### config.mk
export PLATFORM = ihp-sg13g2
export DESIGN_NAME = grf_scoreboard
export DESIGN_NICKNAME = d
export VERILOG_FILES = /design/src/rtl/grf_scoreboard.sv
export SDC_FILE = /design/constraint.sdc
export NUM_CORES = 1
export LEC_CHECK = 0
export BUFFER_PORTS_ARGS = -buffer_cell sg13g2_buf_2
export CAP_MARGIN = 20
export CORE_ASPECT_RATIO = 1.1
export CORE_UTILIZATION = 48
export CTS_CLUSTER_DIAMETER = 40
export DETAILED_ROUTE_END_ITERATION = 12
export PLACE_DENSITY = 0.78
export SETUP_SLACK_MARGIN = 0.1
export SLEW_MARGIN = 20
export SYNTH_ARGS = -nofsm -noshare
export SYNTH_HDL_FRONTEND = slang
export SYNTH_SLANG_ARGS = --single-unit
### constraint.sdc
create_clock -name clk -period 4.8 [get_ports clk]
set_input_delay 0 -clock clk [delete_from_list [all_inputs] [get_ports clk]]
set_output_delay 0 -clock clk [all_outputs]
set_load 0.1 [all_outputs]
### src/rtl/grf_scoreboard.sv
// GRF write scoreboard: tracks pending register writes and their forwarding countdowns, raises decode stall.
// Optional stall statistics counter enabled by defining SCOREBOARD_STAT_EN.
module grf_scoreboard (
  input  logic       clk,
  input  logic       reset,
  input  logic       dec_valid,
  input  logic [4:0] dec_rs,
  input  logic [4:0] dec_rt,
  input  logic       dec_rs_use,
  input  logic       dec_rt_use,
  input  logic       dec_wr,
  input  logic [4:0] dec_rd,
  input  logic [1:0] dec_tnew,
  input  logic       wb_en,
  input  logic [4:0] wb_a3,
  input  logic       flush,
  output logic       stall,
  output logic       rs_pend,
  output logic       rt_pend,
  output logic [5:0] outstanding
`ifdef SCOREBOARD_STAT_EN
  ,
  output logic [31:0] stall_cycles
`endif
);

  localparam int unsigned NREG  = 32;
  localparam int unsigned CNT_W = 2;

  logic [NREG-1:0]  pend;
  logic [CNT_W-1:0] cnt [NREG];

  logic rs_blk, rt_blk, issue, wb_clr, inc, dec;

  // Source hazard detection; a same-cycle write-back bypasses the pending entry.
  always_comb begin
    rs_pend = 1'b0;
    rt_pend = 1'b0;
    rs_blk  = 1'b0;
    rt_blk  = 1'b0;
    rs_pend = (dec_rs != 5'd0) && pend[dec_rs] && !(wb_en && (wb_a3 == dec_rs));
    rt_pend = (dec_rt != 5'd0) && pend[dec_rt] && !(wb_en && (wb_a3 == dec_rt));
    rs_blk  = dec_rs_use && rs_pend && (cnt[dec_rs] != 2'd0);
    rt_blk  = dec_rt_use && rt_pend && (cnt[dec_rt] != 2'd0);
    stall   = dec_valid && (rs_blk || rt_blk);
  end

  // Issue/retire qualification and occupancy deltas.
  always_comb begin
    issue  = 1'b0;
    wb_clr = 1'b0;
    inc    = 1'b0;
    dec    = 1'b0;
    issue  = dec_valid && !stall && dec_wr && (dec_rd != 5'd0);
    wb_clr = wb_en && (wb_a3 != 5'd0);
    inc    = issue && !pend[dec_rd];
    dec    = wb_clr && pend[wb_a3] && !(issue && (dec_rd == wb_a3));
  end

  always_ff @(posedge clk) begin
    if (reset || flush) begin
      pend        <= '0;
      outstanding <= 6'd0;
      for (int i = 0; i < NREG; i++) cnt[i] <= '0;
    end else begin
      for (int i = 1; i < NREG; i++) begin
        if (issue && (dec_rd == 5'(i))) begin
          pend[i] <= 1'b1;
          cnt[i]  <= dec_tnew;
        end else if (wb_clr && (wb_a3 == 5'(i))) begin
          pend[i] <= 1'b0;
          cnt[i]  <= '0;
        end else if (cnt[i] != 2'd0) begin
          cnt[i]  <= cnt[i] - 2'd1;
        end
      end
      case ({inc, dec})
        2'b10:   outstanding <= outstanding + 6'd1;
        2'b01:   outstanding <= outstanding - 6'd1;
        default: outstanding <= outstanding;
      endcase
    end
  end

`ifdef SCOREBOARD_STAT_EN
  // Counts stalled cycles; survives flush, wraps naturally.
  always_ff @(posedge clk) begin
    if (reset)      stall_cycles <= 32'd0;
    else if (stall) stall_cycles <= stall_cycles + 32'd1;
  end
`endif

endmodule
### ihp-sg13g2_excerpts/config.mk
# Some lines of ihp-sg13g2/config.mk
# The design's config.mk overrides what is set with ?=.
export DONT_USE_CELLS += \
sg13g2_lgcp_1 \
sg13g2_sighold \
sg13g2_slgcp_1 \
sg13g2_dfrbp_2
export CORE_MARGIN ?= 17.5
export PLACE_DENSITY ?= 0.65
export MIN_ROUTING_LAYER    ?= Metal2
export MAX_ROUTING_LAYER    ?= Metal5
### ihp-sg13g2_excerpts/tech.lef
# Some lines of ihp-sg13g2/lef/sg13g2_tech.lef
LAYER Metal2
  TYPE ROUTING ;
  DIRECTION VERTICAL ;
  PITCH 0.48 ;
  WIDTH 0.20 ;
END Metal2
LAYER Metal3
  TYPE ROUTING ;
  DIRECTION HORIZONTAL ;
  PITCH 0.42 ;
  WIDTH 0.20 ;
END Metal3
LAYER Metal4
  TYPE ROUTING ;
  DIRECTION VERTICAL ;
  PITCH 0.48 ;
  WIDTH 0.20 ;
END Metal4
LAYER Metal5
  TYPE ROUTING ;
  DIRECTION HORIZONTAL ;
  PITCH 0.42 ;
  WIDTH 0.20 ;
END Metal5
# Some lines of ihp-sg13g2/lef/sg13g2_stdcell.lef
SITE CoreSite
  CLASS CORE ;
  SIZE 0.48 BY 3.78 ;
END CoreSite
### ihp-sg13g2_excerpts/setRC.tcl
# Some lines of ihp-sg13g2/setRC.tcl
# Resistance in kohm and capacitance in pF, per um of wire. Final timing uses extracted values instead.
set_layer_rc -layer Metal2 -resistance 2.53519E-03 -capacitance 1.69121E-04
set_layer_rc -layer Metal3 -resistance 1.54329E-03 -capacitance 1.82832E-04
set_layer_rc -layer Metal4 -resistance 6.31424E-04 -capacitance 1.66454E-04
set_layer_rc -layer Metal5 -resistance 6.84051E-04 -capacitance 8.57431E-05
set_wire_rc -signal -resistance 2.07259E-03 -capacitance 1.73072E-04
set_wire_rc -clock -resistance 2.48603E-03 -capacitance 1.44812E-04
### ihp-sg13g2_excerpts/cells.lib
/* Parts of the Liberty data used for synthesis and timing (excerpt, values as in the source). It
   holds, for a selection of cell families, the type with the most total area after synthesis of run
   1. It also covers part of the worst setup path after layout of run 1. Some of that path's arcs
   have their delay table, in full. Where several tables fit an arc's edges, the slowest sets its
   delay; tables that set no delay on this path are left out. Everything else is left out. */
/* ihp-sg13g2/lib/sg13g2_stdcell_typ_1p20V_25C.lib */
library (sg13g2_stdcell_typ_1p20V_25C) {
  delay_model : table_lookup;
  capacitive_load_unit (1,pf);
  leakage_power_unit : "1pW";
  time_unit : "1ns";
  voltage_unit : "1V";
  nom_temperature : 25;
  nom_voltage : 1.2;
  operating_conditions (sg13g2_stdcell_typ_1p20V_25C) {
    process : 1;
    temperature : 25;
    voltage : 1.2;
  }
  lu_table_template (TIMING_DELAY_7x7ds1) {
    variable_1 : input_net_transition;
    variable_2 : total_output_net_capacitance;
  }
  cell (sg13g2_a22oi_1) {
    area : 10.8486;
    pin (Y) {
      direction : "output";
      function : "!((A1*A2)+(B1*B2))";
      timing () {
        related_pin : "A1";
        timing_sense : negative_unate;
        timing_type : combinational;
        when : "(A2 * B1)";
        cell_fall (TIMING_DELAY_7x7ds1) {
          index_1 ("0.0186, 0.0966, 0.174, 0.3294, 0.6408, 1.263, 2.5074");
          index_2 ("0.001, 0.0234, 0.039, 0.0648, 0.108, 0.18, 0.3");
          values ( \
            "0.0444888, 0.13967, 0.203851, 0.309468, 0.486088, 0.779738, 1.26916", \
            "0.0760862, 0.181709, 0.246306, 0.351995, 0.528418, 0.822452, 1.31172", \
            "0.0964667, 0.219119, 0.286968, 0.394017, 0.570446, 0.864198, 1.35382", \
            "0.125164, 0.278817, 0.357611, 0.473245, 0.653671, 0.947439, 1.43627", \
            "0.165257, 0.368365, 0.467166, 0.605635, 0.80794, 1.11461, 1.60538", \
            "0.218782, 0.495993, 0.626001, 0.805434, 1.05386, 1.40935, 1.93562", \
            "0.289321, 0.667657, 0.847273, 1.08691, 1.41549, 1.86299, 2.49097" \
          );
        }
      }
    }
    pin (A1) {
      direction : "input";
      capacitance : 0.00310361;
    }
    pin (A2) {
      direction : "input";
      capacitance : 0.00309569;
    }
    pin (B1) {
      direction : "input";
      capacitance : 0.00303787;
    }
    pin (B2) {
      direction : "input";
      capacitance : 0.00301539;
    }
  }
  cell (sg13g2_dfrbpq_1) {
    area : 48.9888;
    cell_leakage_power : 510.516;
    pin (Q) {
      direction : "output";
      function : "IQ";
    }
    pin (CLK) {
      direction : "input";
      capacitance : 0.00276968;
    }
    pin (D) {
      direction : "input";
      capacitance : 0.00141962;
    }
    pin (RESET_B) {
      direction : "input";
      capacitance : 0.00508666;
    }
    ff (IQ,IQN) {
      clear : "RESET_B'";
      clocked_on : "CLK";
      next_state : "D";
    }
  }
  cell (sg13g2_mux2_1) {
    area : 18.144;
    cell_leakage_power : 246.339;
    pin (X) {
      direction : "output";
      function : "(!S*A0)+(S*A1)";
    }
    pin (A0) {
      direction : "input";
      capacitance : 0.00278055;
    }
    pin (A1) {
      direction : "input";
      capacitance : 0.00288461;
    }
    pin (S) {
      direction : "input";
      capacitance : 0.00505031;
    }
  }
  cell (sg13g2_nand2_1) {
    area : 7.2576;
    cell_leakage_power : 81.2456;
    pin (Y) {
      direction : "output";
      function : "!(A*B)";
    }
    pin (A) {
      direction : "input";
      capacitance : 0.00288593;
    }
    pin (B) {
      direction : "input";
      capacitance : 0.00297812;
    }
  }
  cell (sg13g2_nor2_1) {
    area : 7.2576;
    cell_leakage_power : 82.9235;
    pin (Y) {
      direction : "output";
      function : "!(A+B)";
    }
    pin (A) {
      direction : "input";
      capacitance : 0.00304068;
    }
    pin (B) {
      direction : "input";
      capacitance : 0.00291906;
    }
  }
  cell (sg13g2_nor2b_1) {
    area : 9.072;
    pin (Y) {
      direction : "output";
      function : "!(A+!B_N)";
      timing () {
        related_pin : "B_N";
        timing_sense : positive_unate;
        timing_type : combinational;
        cell_rise (TIMING_DELAY_7x7ds1) {
          index_1 ("0.0186, 0.0966, 0.174, 0.3294, 0.6408, 1.263, 2.5074");
          index_2 ("0.001, 0.0234, 0.039, 0.0648, 0.108, 0.18, 0.3");
          values ( \
            "0.0718906, 0.203199, 0.292994, 0.441362, 0.689935, 1.10338, 1.79305", \
            "0.105429, 0.236985, 0.327056, 0.475574, 0.724119, 1.13847, 1.82787", \
            "0.126989, 0.258726, 0.348764, 0.49739, 0.746092, 1.15988, 1.85035", \
            "0.15766, 0.290193, 0.380441, 0.529099, 0.777586, 1.19165, 1.88131", \
            "0.199678, 0.335331, 0.425212, 0.574097, 0.822785, 1.23694, 1.92687", \
            "0.257633, 0.399417, 0.489182, 0.638048, 0.887326, 1.3009, 1.99071", \
            "0.33249, 0.488753, 0.578974, 0.728364, 0.977157, 1.39116, 2.08124" \
          );
        }
      }
    }
    pin (A) {
      direction : "input";
      capacitance : 0.00292348;
    }
    pin (B_N) {
      direction : "input";
      capacitance : 0.00226593;
    }
  }
  cell (sg13g2_or3_1) {
    area : 12.7008;
    cell_leakage_power : 121.923;
    pin (X) {
      direction : "output";
      function : "(A+B+C)";
      timing () {
        related_pin : "B";
        timing_sense : positive_unate;
        timing_type : combinational;
        cell_rise (TIMING_DELAY_7x7ds1) {
          index_1 ("0.0186, 0.0966, 0.174, 0.3294, 0.6408, 1.263, 2.5074");
          index_2 ("0.001, 0.0234, 0.039, 0.0648, 0.108, 0.18, 0.3");
          values ( \
            "0.0619402, 0.128653, 0.172164, 0.243598, 0.363272, 0.562185, 0.893444", \
            "0.100845, 0.168181, 0.211721, 0.283231, 0.402853, 0.602032, 0.933461", \
            "0.126526, 0.195142, 0.23864, 0.310164, 0.429851, 0.628781, 0.960133", \
            "0.163857, 0.234807, 0.278529, 0.349822, 0.469597, 0.668609, 0.99984", \
            "0.215214, 0.293916, 0.336869, 0.407926, 0.527219, 0.72569, 1.05838", \
            "0.282335, 0.375686, 0.420568, 0.491051, 0.610327, 0.807465, 1.13818", \
            "0.368748, 0.485311, 0.533065, 0.603755, 0.722969, 0.921257, 1.25198" \
          );
        }
      }
    }
    pin (A) {
      direction : "input";
      capacitance : 0.00259423;
    }
    pin (B) {
      direction : "input";
      capacitance : 0.00252763;
    }
    pin (C) {
      direction : "input";
      capacitance : 0.00240308;
    }
  }
}
# The excerpt's cells in the synthesized netlist of run 1
# synth_cell_usage
lib_cell	n	area_um2
dfrbpq_1	99	4849.9
mux2_1	82	1487.8
nor2_1	112	812.9
nand2_1	78	566.1
or3_1	29	368.3
nor2b_1	14	127.0
a22oi_1	7	75.9
types not in the excerpt (27)	346	4448.9
total	767	12736.8

# Slew, load and delay along the final worst setup path of run 1
# Extracted parasitics: loads include the wires, and delays are computed at the effective capacitance, not at the whole load.
# layout_path_start
path_type	input to register
port_arrival_ns	0.0000
# layout_path_arcs
lib_cell	arc	edges	input_wire_delay_ns	in_slew_ns	load_pF	cell_delay_ns
buf_2	A->X	rise->rise	0.0000	0.0001	0.0456	0.1144
buf_1	A->X	rise->rise	0.0008	0.1011	0.0438	0.2072
buf_1	A->X	rise->rise	0.0005	0.1834	0.0774	0.3212
nor2b_1	B_N->Y	rise->rise	0.0013	0.3185	0.0085	0.1999
a221oi_1	B1->Y	rise->fall	0.0001	0.1002	0.0061	0.1023
a221oi_1	A2->Y	fall->rise	0.0000	0.1020	0.0066	0.2003
nand3_1	C->Y	rise->fall	0.0001	0.1483	0.0101	0.1537
a22oi_1	B1->Y	fall->rise	0.0002	0.1104	0.0131	0.1668
a22oi_1	A1->Y	rise->fall	0.0002	0.1501	0.0310	0.2395
nand3_1	B->Y	fall->rise	0.0008	0.2429	0.0177	0.1662
buf_1	A->X	rise->rise	0.0002	0.1294	0.0388	0.2008
or3_1	B->X	rise->rise	0.0013	0.1638	0.0220	0.1871
mux2_1	S->X	rise->fall	0.0004	0.1002	0.0050	0.1848
# layout_capture
arrival_ns	2.4504
t_required_ns	4.9830
setup_slack_ns	2.5326

==> results of run 1 <==
-- area by class of cell --
class	count	share of cell area, %
sequential	99	33.86
clock buffer	17	5.231
clock inverter	13	0.4940
inverter	42	1.672
timing repair buffer	85	4.914
tie	99	5.016
multi-input combinational	565	48.82
-- metrics by stage --
step | std cells | hold WS (ns) | utilization, % | power (uW) | setup WS (ns)
6_report | 920 | 0.02486 | 55.55 | 2057 | 2.533
5_1_grt | 920 | 0.02285 | 55.55 | 2101 | 2.403
4_1_cts | 920 | 0.01357 | 55.55 | 2060 | 2.628
3_5_place_dp | 888 | 0.2983 | 52.24 | 1292 | 2.328
3_3_place_gp | 888 | 0.2947 | 52.24 | 1291 | 2.417
2_1_floorplan | 865 | 0.2251 | - | 1261 | 2.248
-- worst max-delay path, delay by kind of cell --
kind	cells	cell delay (ns)
AND/OR/NAND/NOR	4	0.71
buffers and inverters	4	0.84
AO/OA/AOI/OAI	4	0.71
multiplexers	1	0.18
-- worst min path at each step --
| stage | endpoint | depth (start not counted) |
|---|---|---|
| floorplan | outstanding[1] | 3 |
| global placement | outstanding[0] | 3 |
| detailed placement | outstanding[0] | 3 |
| CTS | cnt[31][0] | 3 |
| global route | cnt[31][0] | 3 |
| finish | cnt[28][0] | 3 |
-- routing by layer --
layer	wire length, um	vias to the layer above	global-route usage (%)
Metal5	13	-	0
Metal4	1481	4	0.2737
Metal2	13730	2778	23.76
Metal1	-	2981	-
Metal3	12350	260	15.27
-- synthesized netlist by cell type, drive strengths merged (11+ instances only) --
cell type,number,share of area (%)
nor2,112,6.4
dfrbpq,99,38
mux2,82,12
nand2,79,4.5
buf,60,5.1
inv,42,1.9
nand3,41,2.9
a21oi,38,2.7
mux4,38,11
or3,29,2.9
nor3,17,1.2
and2,15,1.1
a221oi,14,1.6
nand2b,14,1.0
nor2b,14,1.0
o21ai,14,1.0
or2,14,1.0
xor2,11,1.3
-- power by group through the flow --
stage               registers [uW]  clock network [uW]  logic (uW)
floorplan                     1130                   0         128
global placement              1130                   0         160
detailed placement            1130                   0         161
CTS                           1120                 777         163
global route                  1120                 803         178
finish                        1120                 769         167
-- sequential cells by signal (all words and copies together), names as in the netlist --
signal,count
cnt,62
outstanding,6
pend,31
-- cell families after synthesis --
| family | after synthesis | share of synthesized area, % |
|---|---|---|
| compound gates | 77 | 6.294 |
| flops | 99 | 38.08 |
| simple gates | 353 | 23.85 |
| other cells | 1 | 0.05698 |
| xor+xnor | 15 | 1.709 |
| buf+inv | 102 | 6.966 |
| mux | 120 | 23.05 |
-- timing repair --
action / in CTS / in global routing
hold buffers: 2 / 0
endpoints found under the hold margin: 1 / 0
setup endpoints to repair: 0 / 0
==> results by group, run 1 <==
Status
  – Status: finished with violations
  – Failing checks: max-fanout violations

Detailed routing
  – Via count: 6023
  – Routed wire length per instance: 29.96 um
  – Detailed Routing Iterations Pass 1: 5
  – Post-DRT Antenna Nets: 0
  – Residual DRC: 0
  – Starting DRT DRC Count: 361
  – Drt total wl: around 28 mm
  – Via density: 6.547

CTS
  – # clock sinks: 99
  – Longest Clk Path Bufs: 2
  – Clock-pin slew on the worst setup and hold paths: 0.03 ns
  – # H-tree levels: 4
  – CTS buffer count: 17
  – PostCTS Resize Cnt: 0
  – CTS tree: done
  – Post-CTS Setup Inserts: 0
  – Worst-skew pair later-pin latency: about 0.30 ns
  – Clock root cell: buf_8

Critical path
  – Crit. End Element: register
  – CP peak stage delay: 0.32 ns
  – FF-to-FF path depth: 9
  – CP dominant cell by count: buf_1
  – CP arrival: 2.45 ns
  – Worst setup path category: in2reg
  – Startpoint Class: input pin
  – Crit path to: cnt[31][1]
  – Critical path launch point: dec_rs[0]
  – Worst path slowest cell: buf_1
  – CP required: ~5 ns
  – Worst Path Max Fanout: 8
  – RR Endpoint: cnt[31][1]
  – Reg2reg start: pend[12]
  – Reg2Reg Setup Slack: 2.61 ns
  – Critical path, cell by cell: buf_2 > buf_1 > buf_1 > nor2b_1 > a221oi_1 > a221oi_1 > nand3_1 > a22oi_1 > a22oi_1 > nand3_1 > buf_1 > or3_1 > mux2_1

Final layout
  – Area of the multi-input gates: ~7000 um^2
  – Syn-to-layout area delta: 12.46%
  – Final Cell Area: 14320 um^2
  – Most used cells in the layout excluding fill and tap cells: 112 x nor2_1, 99 x dfrbpq_1, 99 x tiehi
  – Commonest non-fill, non-tap cell in the layout: nor2_1
  – Antenna diode count: 0
  – Nets: 939
  – Fillers: 1411
  – Share of cells above drive strength 1: 6.522%
  – Sequential Area: 4850 um^2

STA
  – Fin. Hold Viols: 0
  – Worst slew margin: 75.55%
  – TNS Setup: 0 ns
  – Max-fanout violation count: 1
  – Min cycle time layout: approximately 2.3 ns
  – RSZ-0062 raised after global routing: false
  – Period utilization: between 40% and 50%
  – Final setup violation count: 0
  – Final Skew: 0.006782 ns
  – Fmax: 441.0 MHz
  – Final Max Slew Viols: 0
  – Worst Tran Pin Value: 0.6130 ns

Worst hold path
  – Worst Hold Class: in2reg
  – Hold path start: dec_tnew[0]

Placed design
  – Port Buf Inserts: 38
  – DP Area: 13470 um^2
  – RePlAce Congestion: 0.4945
  – DP Wirelength: 21.51 mm

Pwr
  – Sw Share: 17.47%
  – Seq pwr share: 54.5%
  – Power per cell area: 143.6 nW/um^2
  – Logic pwr share: 8.1%
  – Switching power: roughly 360 uW
  – Leak: around 0.78 uW
  – Int Pwr: between 1500 and 2000 uW
  – Clock power frac: between 30% and 40%
  – Peak VDD IR: 2.958 mV

Yosys
  – Post-Syn Instances: between 700 and 800
  – Synthesized area: 12740 um^2
  – Yosys reg bits: 99
  – Distinct cell type count after synthesis: 34
  – Synth warn: 1
  – Sequential area share after synthesis: 38.08%
  – Mapped Avg Cell Area: 16.61 um^2
  – Synth Flop Type: dfrbpq_1

Global routing
  – Remaining Overflow, GRT: 0
  – Number of global-route vias before repair: just over 6000
  – Initial antenna violation count: 0
  – Largest net degree at the start of global routing: 17
  – Global-route wire length before repair: 42.63 mm
  – GRT Overall Usage: 9.596%

Die
  – Die width: 190.3 um
  – Initial core utilization: 49.39%
  – Die height: around 210 um
  – I/O Pins: 39
  – FP Rows: 44
  – Tap Count: 0
  – Die area: 39180 um^2
  – Core area: around 26000 um^2

Run
  – Max-cap violations: 0
Note: power is estimated with default switching activity, not from simulation.
==> inputs of run 2 (changes only) <==
ABC_AREA = 1   (was not set)
PLACE_DENSITY = 0.77   (was 0.78)
clock period = 2.2 ns   (was 4.8 ns; I/O delays follow)
==> results by group, run 2 <==
Global routing
  – Largest net degree at the start of global routing: 17 (unchanged)
  – Initial antenna violation count: 0 (unchanged)
  – Number of global-route vias before repair: 8600 (+41%)
  – Remaining Overflow, GRT: 0 (unchanged)
  – GRT Overall Usage: 11.15% (+1.6 points)
  – Global-route wire length before repair: 56.43 mm (+32%)

Worst hold path
  – Worst Hold Class: in2reg
  – Hold depth: 5 (+2)
  – Hold path start: flush
  – WHS Endpoint: outstanding[0]

Detailed routing
  – Metal4 WL post-DR: 4.749 mm (+220%)
  – Via count: 9240 (+53%)
  – Via density: 6.307 (-3.7%)
  – Metal3 wire length: 14.94 mm (+21%)
  – Wl on Metal2: 16.95 mm (+23%)
  – Starting DRT DRC Count: 761 (+110%)
  – Detailed Routing Iterations Pass 1: 5 (unchanged)
  – Routed wire length per instance: 25.07 um (-16%)
  – Post-DRT Antenna Nets: 0 (unchanged)
  – Residual DRC: 0 (unchanged)
  – Drt total wl: 36.72 mm (+33%)

Yosys
  – Sequential area share after synthesis: 33.12% (-5.0 points)
  – Synth Flop Type: dfrbpq_1
  – Yosys reg bits: 99 (unchanged)
  – Synth top area share: 33.12% (-5.0 points)
  – Synth warn: 1 (unchanged)
  – Synthesized area: 14650 um^2 (+15%)
  – Mapped Avg Cell Area: 11.84 um^2 (-29%)
  – Synth area leaders: dfrbpq_1 33%, nand2_1 12%, nor2_1 6.8%
  – Area leader, netlist: dfrbpq_1
  – Post-Syn Instances: 1237 (+61%)
  – Most frequent cells after synthesis: 234 x nand2_1, 154 x inv_1, 138 x nor2_1
  – Distinct cell type count after synthesis: 36 (+5.9%)
  – Count leader, synth: nand2_1

Pwr
  – Power per cell area: 273.5 nW/um^2 (+90%)
  – Leak: 0.8794 uW (+13%)
  – Peak VDD IR: 7.994 mV (+170%)

Critical path
  – Worst setup path category: reg2reg
  – FF-to-FF path depth: 23 (+14)
  – CP arrival: 2.19 ns (-0.26 ns)
  – Crit. End Element: register
  – RR Endpoint: outstanding[4]
  – Startpoint Class: register
  – CP required: 2.38 ns (-2.60 ns)
  – Worst Path Max Fanout: 6 (-2)
  – Reg2reg start: pend[22]
  – Reg2Reg Setup Slack: 0.20 ns (-2.41 ns)

Status
  – Status: finished with violations
  – Failing checks: max-fanout violations

Final layout
  – Share of cells above drive strength 1: 12.76% (+6.2 points)
  – Nets: 1484 (+58%)
  – Largest regs: cnt (62), pend (31), outstanding (6)
  – Largest register FFs: 62 (unchanged)
  – Final Cell Area: 16960 um^2 (+18%)
  – Syn-to-layout area delta: 15.76%
  – Commonest non-fill, non-tap cell in the layout: nand2_1
  – Largest Register: cnt
  – Most used cells in the layout excluding fill and tap cells: 226 x nand2_1, 164 x inv_1, 135 x nor2_1
  – Antenna diode count: 0 (unchanged)

Die
  – Die height: 218.2 um (+6.0%)
  – Die width: 201.6 um (+5.9%)
  – Tap Count: 0 (unchanged)
  – Initial core utilization: 48.61% (-0.79 points)
  – I/O Pins: 39 (unchanged)
  – Core area: 30130 um^2 (+17%)
  – FP Rows: 48 (+9.1%)
  – Die area: 43980 um^2 (+12%)

STA
  – Worst slew margin: 84.89% (+9.3 points)
  – Final Max Slew Viols: 0 (unchanged)
  – Worst Tran Pin Value: 0.3788 ns (-0.2343 ns)
  – RSZ-0062 raised after global routing: true
  – Fin. Hold Viols: 0 (unchanged)
  – TNS Setup: 0 ns (unchanged)
  – Fmax: between 400 and 500 MHz
  – Period utilization: 91.08%
  – Max-fanout violation count: 1 (unchanged)
  – Final setup violation count: 0 (unchanged)
  – Final Skew: 0.007410 ns (+0.0006280 ns)
  – Min cycle time layout: 2.004 ns

Run
  – Max-cap violations: 0 (unchanged)

CTS
  – Worst-skew pair later-pin latency: 0.31 ns (about the same)
  – Clock-pin slew on the worst setup and hold paths: 0.03 ns (about the same)
  – CTS tree: done
  – Clock root cell: buf_8
  – Longest Clk Path Bufs: 2 (unchanged)
  – # clock sinks: 99 (unchanged)
  – # H-tree levels: 4 (unchanged)
  – CTS buffer count: 17 (unchanged)

Placed design
  – DP Area: 15720 um^2 (+17%)
  – RePlAce Congestion: 0.5885 (+19%)
  – DP Wirelength: 28.88 mm (+34%)
  – Port Buf Inserts: 38 (unchanged)
-- run 2: changes by cell type after synthesis, moves of 38 or more --
cell     delta
mux2_1     -82
mux4_1     -38
a21oi_1    +56
nand3_1    +47
o21ai_1    +47
a22oi_1    +55
inv_1     +116
nor3_1     +56
nand2_1   +156
-- run 2: per-layer routing --
metal   vias up  part of all wire, %  global-route usage, %
Metal3      597                   41                  16.78
Metal1     4485                    -                      -
Metal4       14                   13                  1.286
Metal5        -                 0.24                      0
Metal2     4144                   46                  27.60
-- run 2: kinds of logic after synthesis --
group	after synthesis	share of synthesized area (%)
and+or+nand+nor	671	39.16
buffers and inverters	228	11.47
xor gates and xnor gates	8	0.7929
other	1	0.04956
DFF	99	33.12
AOI/OAI and AO/OA	230	15.41
-- run 2: repair_timing --
item                                    4_1_cts  5_1_grt
pin swaps                                     1       21
endpoints found under the setup margin        2       68
hold buffers                                  2        0
hold endpoints to repair                      8        0
setup buffers                                 2       26
gates resized for setup                       0       35
-- run 2: critical path, stage by stage (launching register included) --
cell      delay (ns)
dfrbpq_1        0.27
nand2_1         0.08
o21ai_1         0.06
nand2_1         0.07
nand2_1         0.04
nand2_1         0.04
nand2_1         0.04
nand3_1         0.12
a21oi_2         0.13
nand2_2         0.07
nand3_1         0.05
buf_4           0.11
nor2_2          0.03
nor2b_2         0.06
nand3_1         0.12
buf_8           0.12
nor2_2          0.07
a21oi_2         0.05
nand2_2         0.06
nand3_1         0.10
nand2_1         0.05
nand2_1         0.05
nand2_1         0.04
a21oi_1         0.05
-- run 2: worst max-delay path by stage --
stage / startpoint / endpoint / depth (start not counted)
floorplan: pend[19] / outstanding[5] / 21
global placement: dec_rs[1] / cnt[14][0] / 21
detailed placement: dec_rs[1] / cnt[14][0] / 21
CTS: cnt[13][1] / outstanding[3] / 22
global route: cnt[1][1] / outstanding[4] / 23
finish: pend[22] / outstanding[4] / 23
-- run 2: power by group --
group	switching (uW)	internal [uW]	total (uW)
sequential	7.35	2460	2470
clock	578	1110	1690
combinational	346	139	485
total	931	3700	4640
-- run 2: metrics by stage --
stage                     hold WS [ns]  setup WS (ns)  total power [uW]  std cells  util (%)
after CTS                      0.07948         0.1233              4639       1439     55.11
after detailed placement        0.2501        0.01240              2938       1405     52.18
after floorplan                 0.1882         0.1531              2811       1335         -
after global placement          0.2394        0.05623              2933       1405     52.18
after global routing            0.1008        0.01937              4773       1465     56.27
final                          0.08912         0.1963              4637       1465     56.27
-- run 2: layout make-up --
type / instances / area, um^2
Clock buffer: 17 / 749.3
Clock inverter: 13 / 70.76
Fill cell: 1790 / 13180
Inverter: 173 / 1029
Multi-Input combinational cell: 909 / 8208
Sequential cell: 99 / 4863
Tie cell: 99 / 718.5
Timing Repair Buffer: 155 / 1317
==> inputs of run 3 (changes only) <==
CAP_MARGIN = 15   (was 20)
PLACE_DENSITY = 0.8   (was 0.77)
clock period = 1.7 ns   (was 2.2 ns; I/O delays follow)
==> results by group, run 3 (synthesized netlist as in run 2, its figures left out) <==
Die
  – I/O Pins: 39 (unchanged)
  – Die height: 218.2 um (unchanged)
  – Die width: 201.6 um (unchanged)
  – Initial core utilization: 48.61% (unchanged)
  – FP Rows: 48 (unchanged)
  – Tap Count: 0 (unchanged)
  – Core area: 30130 um^2 (unchanged)
  – Die area: 43980 um^2 (unchanged)

Detailed routing
  – Starting DRT DRC Count: 1157 (+52%)
  – Residual DRC: 0 (unchanged)
  – Drt total wl: 45.63 mm (+24%)
  – Post-DRT Antenna Nets: 0 (unchanged)
  – Routed wire length per instance: 25.59 um (+2.1%)
  – Detailed Routing Iterations Pass 1: 5 (unchanged)
  – Via density: 6.203 (-1.7%)
  – Via count: 11060 (+20%)

Global routing
  – Number of global-route vias before repair: 9829 (+14%)
  – GRT Overall Usage: 13.19% (+2.0 points)
  – Remaining Overflow, GRT: 0 (unchanged)
  – Initial antenna violation count: 0 (unchanged)
  – Global-route wire length before repair: 66.23 mm (+17%)
  – Largest net degree at the start of global routing: 17 (unchanged)

STA
  – Period utilization: 129.0% (+38 points)
  – Worst slew margin: 87.18% (+2.3 points)
  – Final Max Slew Viols: 0 (unchanged)
  – Min cycle time layout: 2.194 ns (+0.1899 ns)
  – Max-fanout violation count: 1 (unchanged)
  – Final Skew: 0.007504 ns (+0.00009378 ns)
  – Fmax: 455.9 MHz (-8.7%)
  – Fin. Hold Viols: 0 (unchanged)
  – Worst Tran Pin Value: 0.3216 ns (-0.05720 ns)
  – Setup ws final: -0.4936 ns (-0.6899 ns)
  – Final setup violation count: 99 (+99)
  – TNS Setup: -27.57 ns (-27.57 ns)
  – RSZ-0062 raised after global routing: true

Final layout
  – Nets: 1800 (+21%)
  – Syn-to-layout area delta: 39.65%
  – Largest Register: cnt
  – Commonest non-fill, non-tap cell in the layout: buf_1
  – Most used cells in the layout excluding fill and tap cells: 358 x buf_1, 192 x nand2_1, 149 x inv_1
  – Share of cells above drive strength 1: 22.04% (+9.3 points)
  – Largest regs: cnt (62), pend (31), outstanding (6)
  – Final Cell Area: 20460 um^2 (+21%)
  – Final Non-Filler Cells: 1783 (+22%)
  – Fin util: 67.88% (+12 points)
  – Largest register FFs: 62 (unchanged)
  – Antenna diode count: 0 (unchanged)

Critical path
  – Worst path slowest cell: dfrbpq_2
  – CP dominant cell by count: nand2_1
  – Top delay family on crit path: simple AND/OR/NAND/NOR gates
  – CP bufs+invs: 4 (+2)
  – Startpoint Class: register
  – Reg2Reg Setup Slack: -0.49 ns (-0.69 ns)
  – Worst setup path category: reg2reg
  – CP required: 1.88 ns (-0.50 ns)
  – CP peak stage delay: 0.19 ns (-0.08 ns)
  – CP arrival: 2.38 ns (+0.19 ns)
  – Worst Path Max Fanout: 7 (+1)
  – Critical path, cell by cell: inv_2 > o21ai_1 > nand2_1 > nand2_1 > nand2_1 > nand2_1 > nand3_1 > buf_1 > a21oi_2 > nand2_2 > nand3_1 > buf_4 > nor2_2 > nor2b_2 > nand3_1 > buf_8 > xnor2_1 > nor2_2 > nand3_1 > nand2_1 > nand2_2 > nand2_2 > a21oi_2
  – Crit. End Element: register

Pwr
  – Leak: 0.7355 uW (-16%)
  – Int Pwr: 4925 uW (+33%)
  – Logic pwr share: 13.3% (+2.8 points)
  – Switching power: 1329 uW (+43%)
  – Power per cell area: 305.8 nW/um^2 (+12%)
  – Clock power frac: 35.7% (-0.7 points)
  – Peak VDD IR: 12.47 mV (+56%)
  – Sw Share: 21.24% (+1.2 points)
  – Seq pwr share: 51.0% (-2.2 points)

CTS
  – Clock-pin slew on the worst setup and hold paths: 0.03 ns (about the same)
  – # clock sinks: 99 (unchanged)
  – CTS tree: done
  – # H-tree levels: 4 (unchanged)
  – CTS buffer count: 17 (unchanged)
  – Longest Clk Path Bufs: 2 (unchanged)
  – Worst-skew pair later-pin latency: 0.31 ns (about the same)
  – Clock root cell: buf_8

Status
  – Failing checks: max-fanout violations, negative setup slack
  – Status: finished with violations

Worst hold path
  – Worst Hold Class: in2reg

Run
  – Max-cap violations: 0 (unchanged)

Placed design
  – RePlAce Congestion: 0.5500 (-6.5%)
  – DP Area: 18100 um^2 (+15%)
  – Placed cells: 1660 (+18%)
  – DP Wirelength: 31.09 mm (+7.7%)
  – Port Buf Inserts: 38 (unchanged)
run 3: cell count changes in the layout (fill, tap and decap cells not counted), moves of 29 or more:
cell     delta
buf_1     +257
nor3_1     -35
nor3_2     +35
nand2_1    -34
nand2_2    +34
buf_2      +29
run 3: worst min-delay path, stage by stage:
cell	delay [ns]
buf_2	0.05
nor2_1	0.04
inv_1	0.04
buf_2	0.14
a21o_1	0.10
nor2_1	0.04
run 3: cell type report:
| cell class | count | area [um^2] |
|---|---|---|
| Clock inverter | 13 | 70.76 |
| Multi-Input combinational cell | 909 | 8822 |
| Inverter | 173 | 1056 |
| Timing Repair Buffer | 471 | 4151 |
| Fill cell | 1477 | 9678 |
| Clock buffer | 19 | 763.9 |
| Sequential cell | 99 | 4873 |
| Tie cell | 99 | 718.5 |
run 3: timing repair:
| action | 4_1_cts | 5_1_grt |
|---|---|---|
| hold endpoints to repair | 4 | 0 |
| pin swaps | 54 | 58 |
| endpoints found under the setup margin | 100 | 101 |
| hold buffers | 2 | 0 |
| setup buffers | 56 | 33 |
| gates resized for setup | 83 | 78 |
run 3: routing by layer:
metal | vias up | routed length, um | global-route usage, % | part of all wire, %
Metal2 | 4849 | 20130 | 32.41 | 44
Metal1 | 5136 | - | - | -
Metal3 | 1025 | 17370 | 18.90 | 38
Metal5 | - | 386 | 0 | 0.85
Metal4 | 50 | 7743 | 2.928 | 17
run 3: per-stage QoR:
| stage | hold WS (ns) | worst slack (ns) | power, uW |
|---|---|---|---|
| after floorplan | 0.1821 | -0.3117 | 3653 |
| after global placement | 0.2483 | -0.3352 | 3906 |
| after detailed placement | 0.2559 | -0.3767 | 3918 |
| after CTS | 0.1061 | -0.3304 | 6180 |
| after global routing | 0.1665 | -0.6107 | 6417 |
| final | 0.1395 | -0.4936 | 6255 |
run 3: power by group through the flow:
stage	Combinational [uW]	Clock [uW]	Sequential (uW)
floorplan	423	0	3230
global placement	687	0	3220
detailed placement	698	0	3220
CTS	746	2250	3190
global route	887	2340	3190
finish	833	2230	3190
run 3: path summary, 6_finish.rpt:
check            startpoint             end  cells after the start
max                pend[18]  outstanding[5]                     23
min                   flush      cnt[30][0]                      6
max reg2reg        pend[18]  outstanding[5]                     23
min reg2reg  outstanding[0]  outstanding[0]                      1
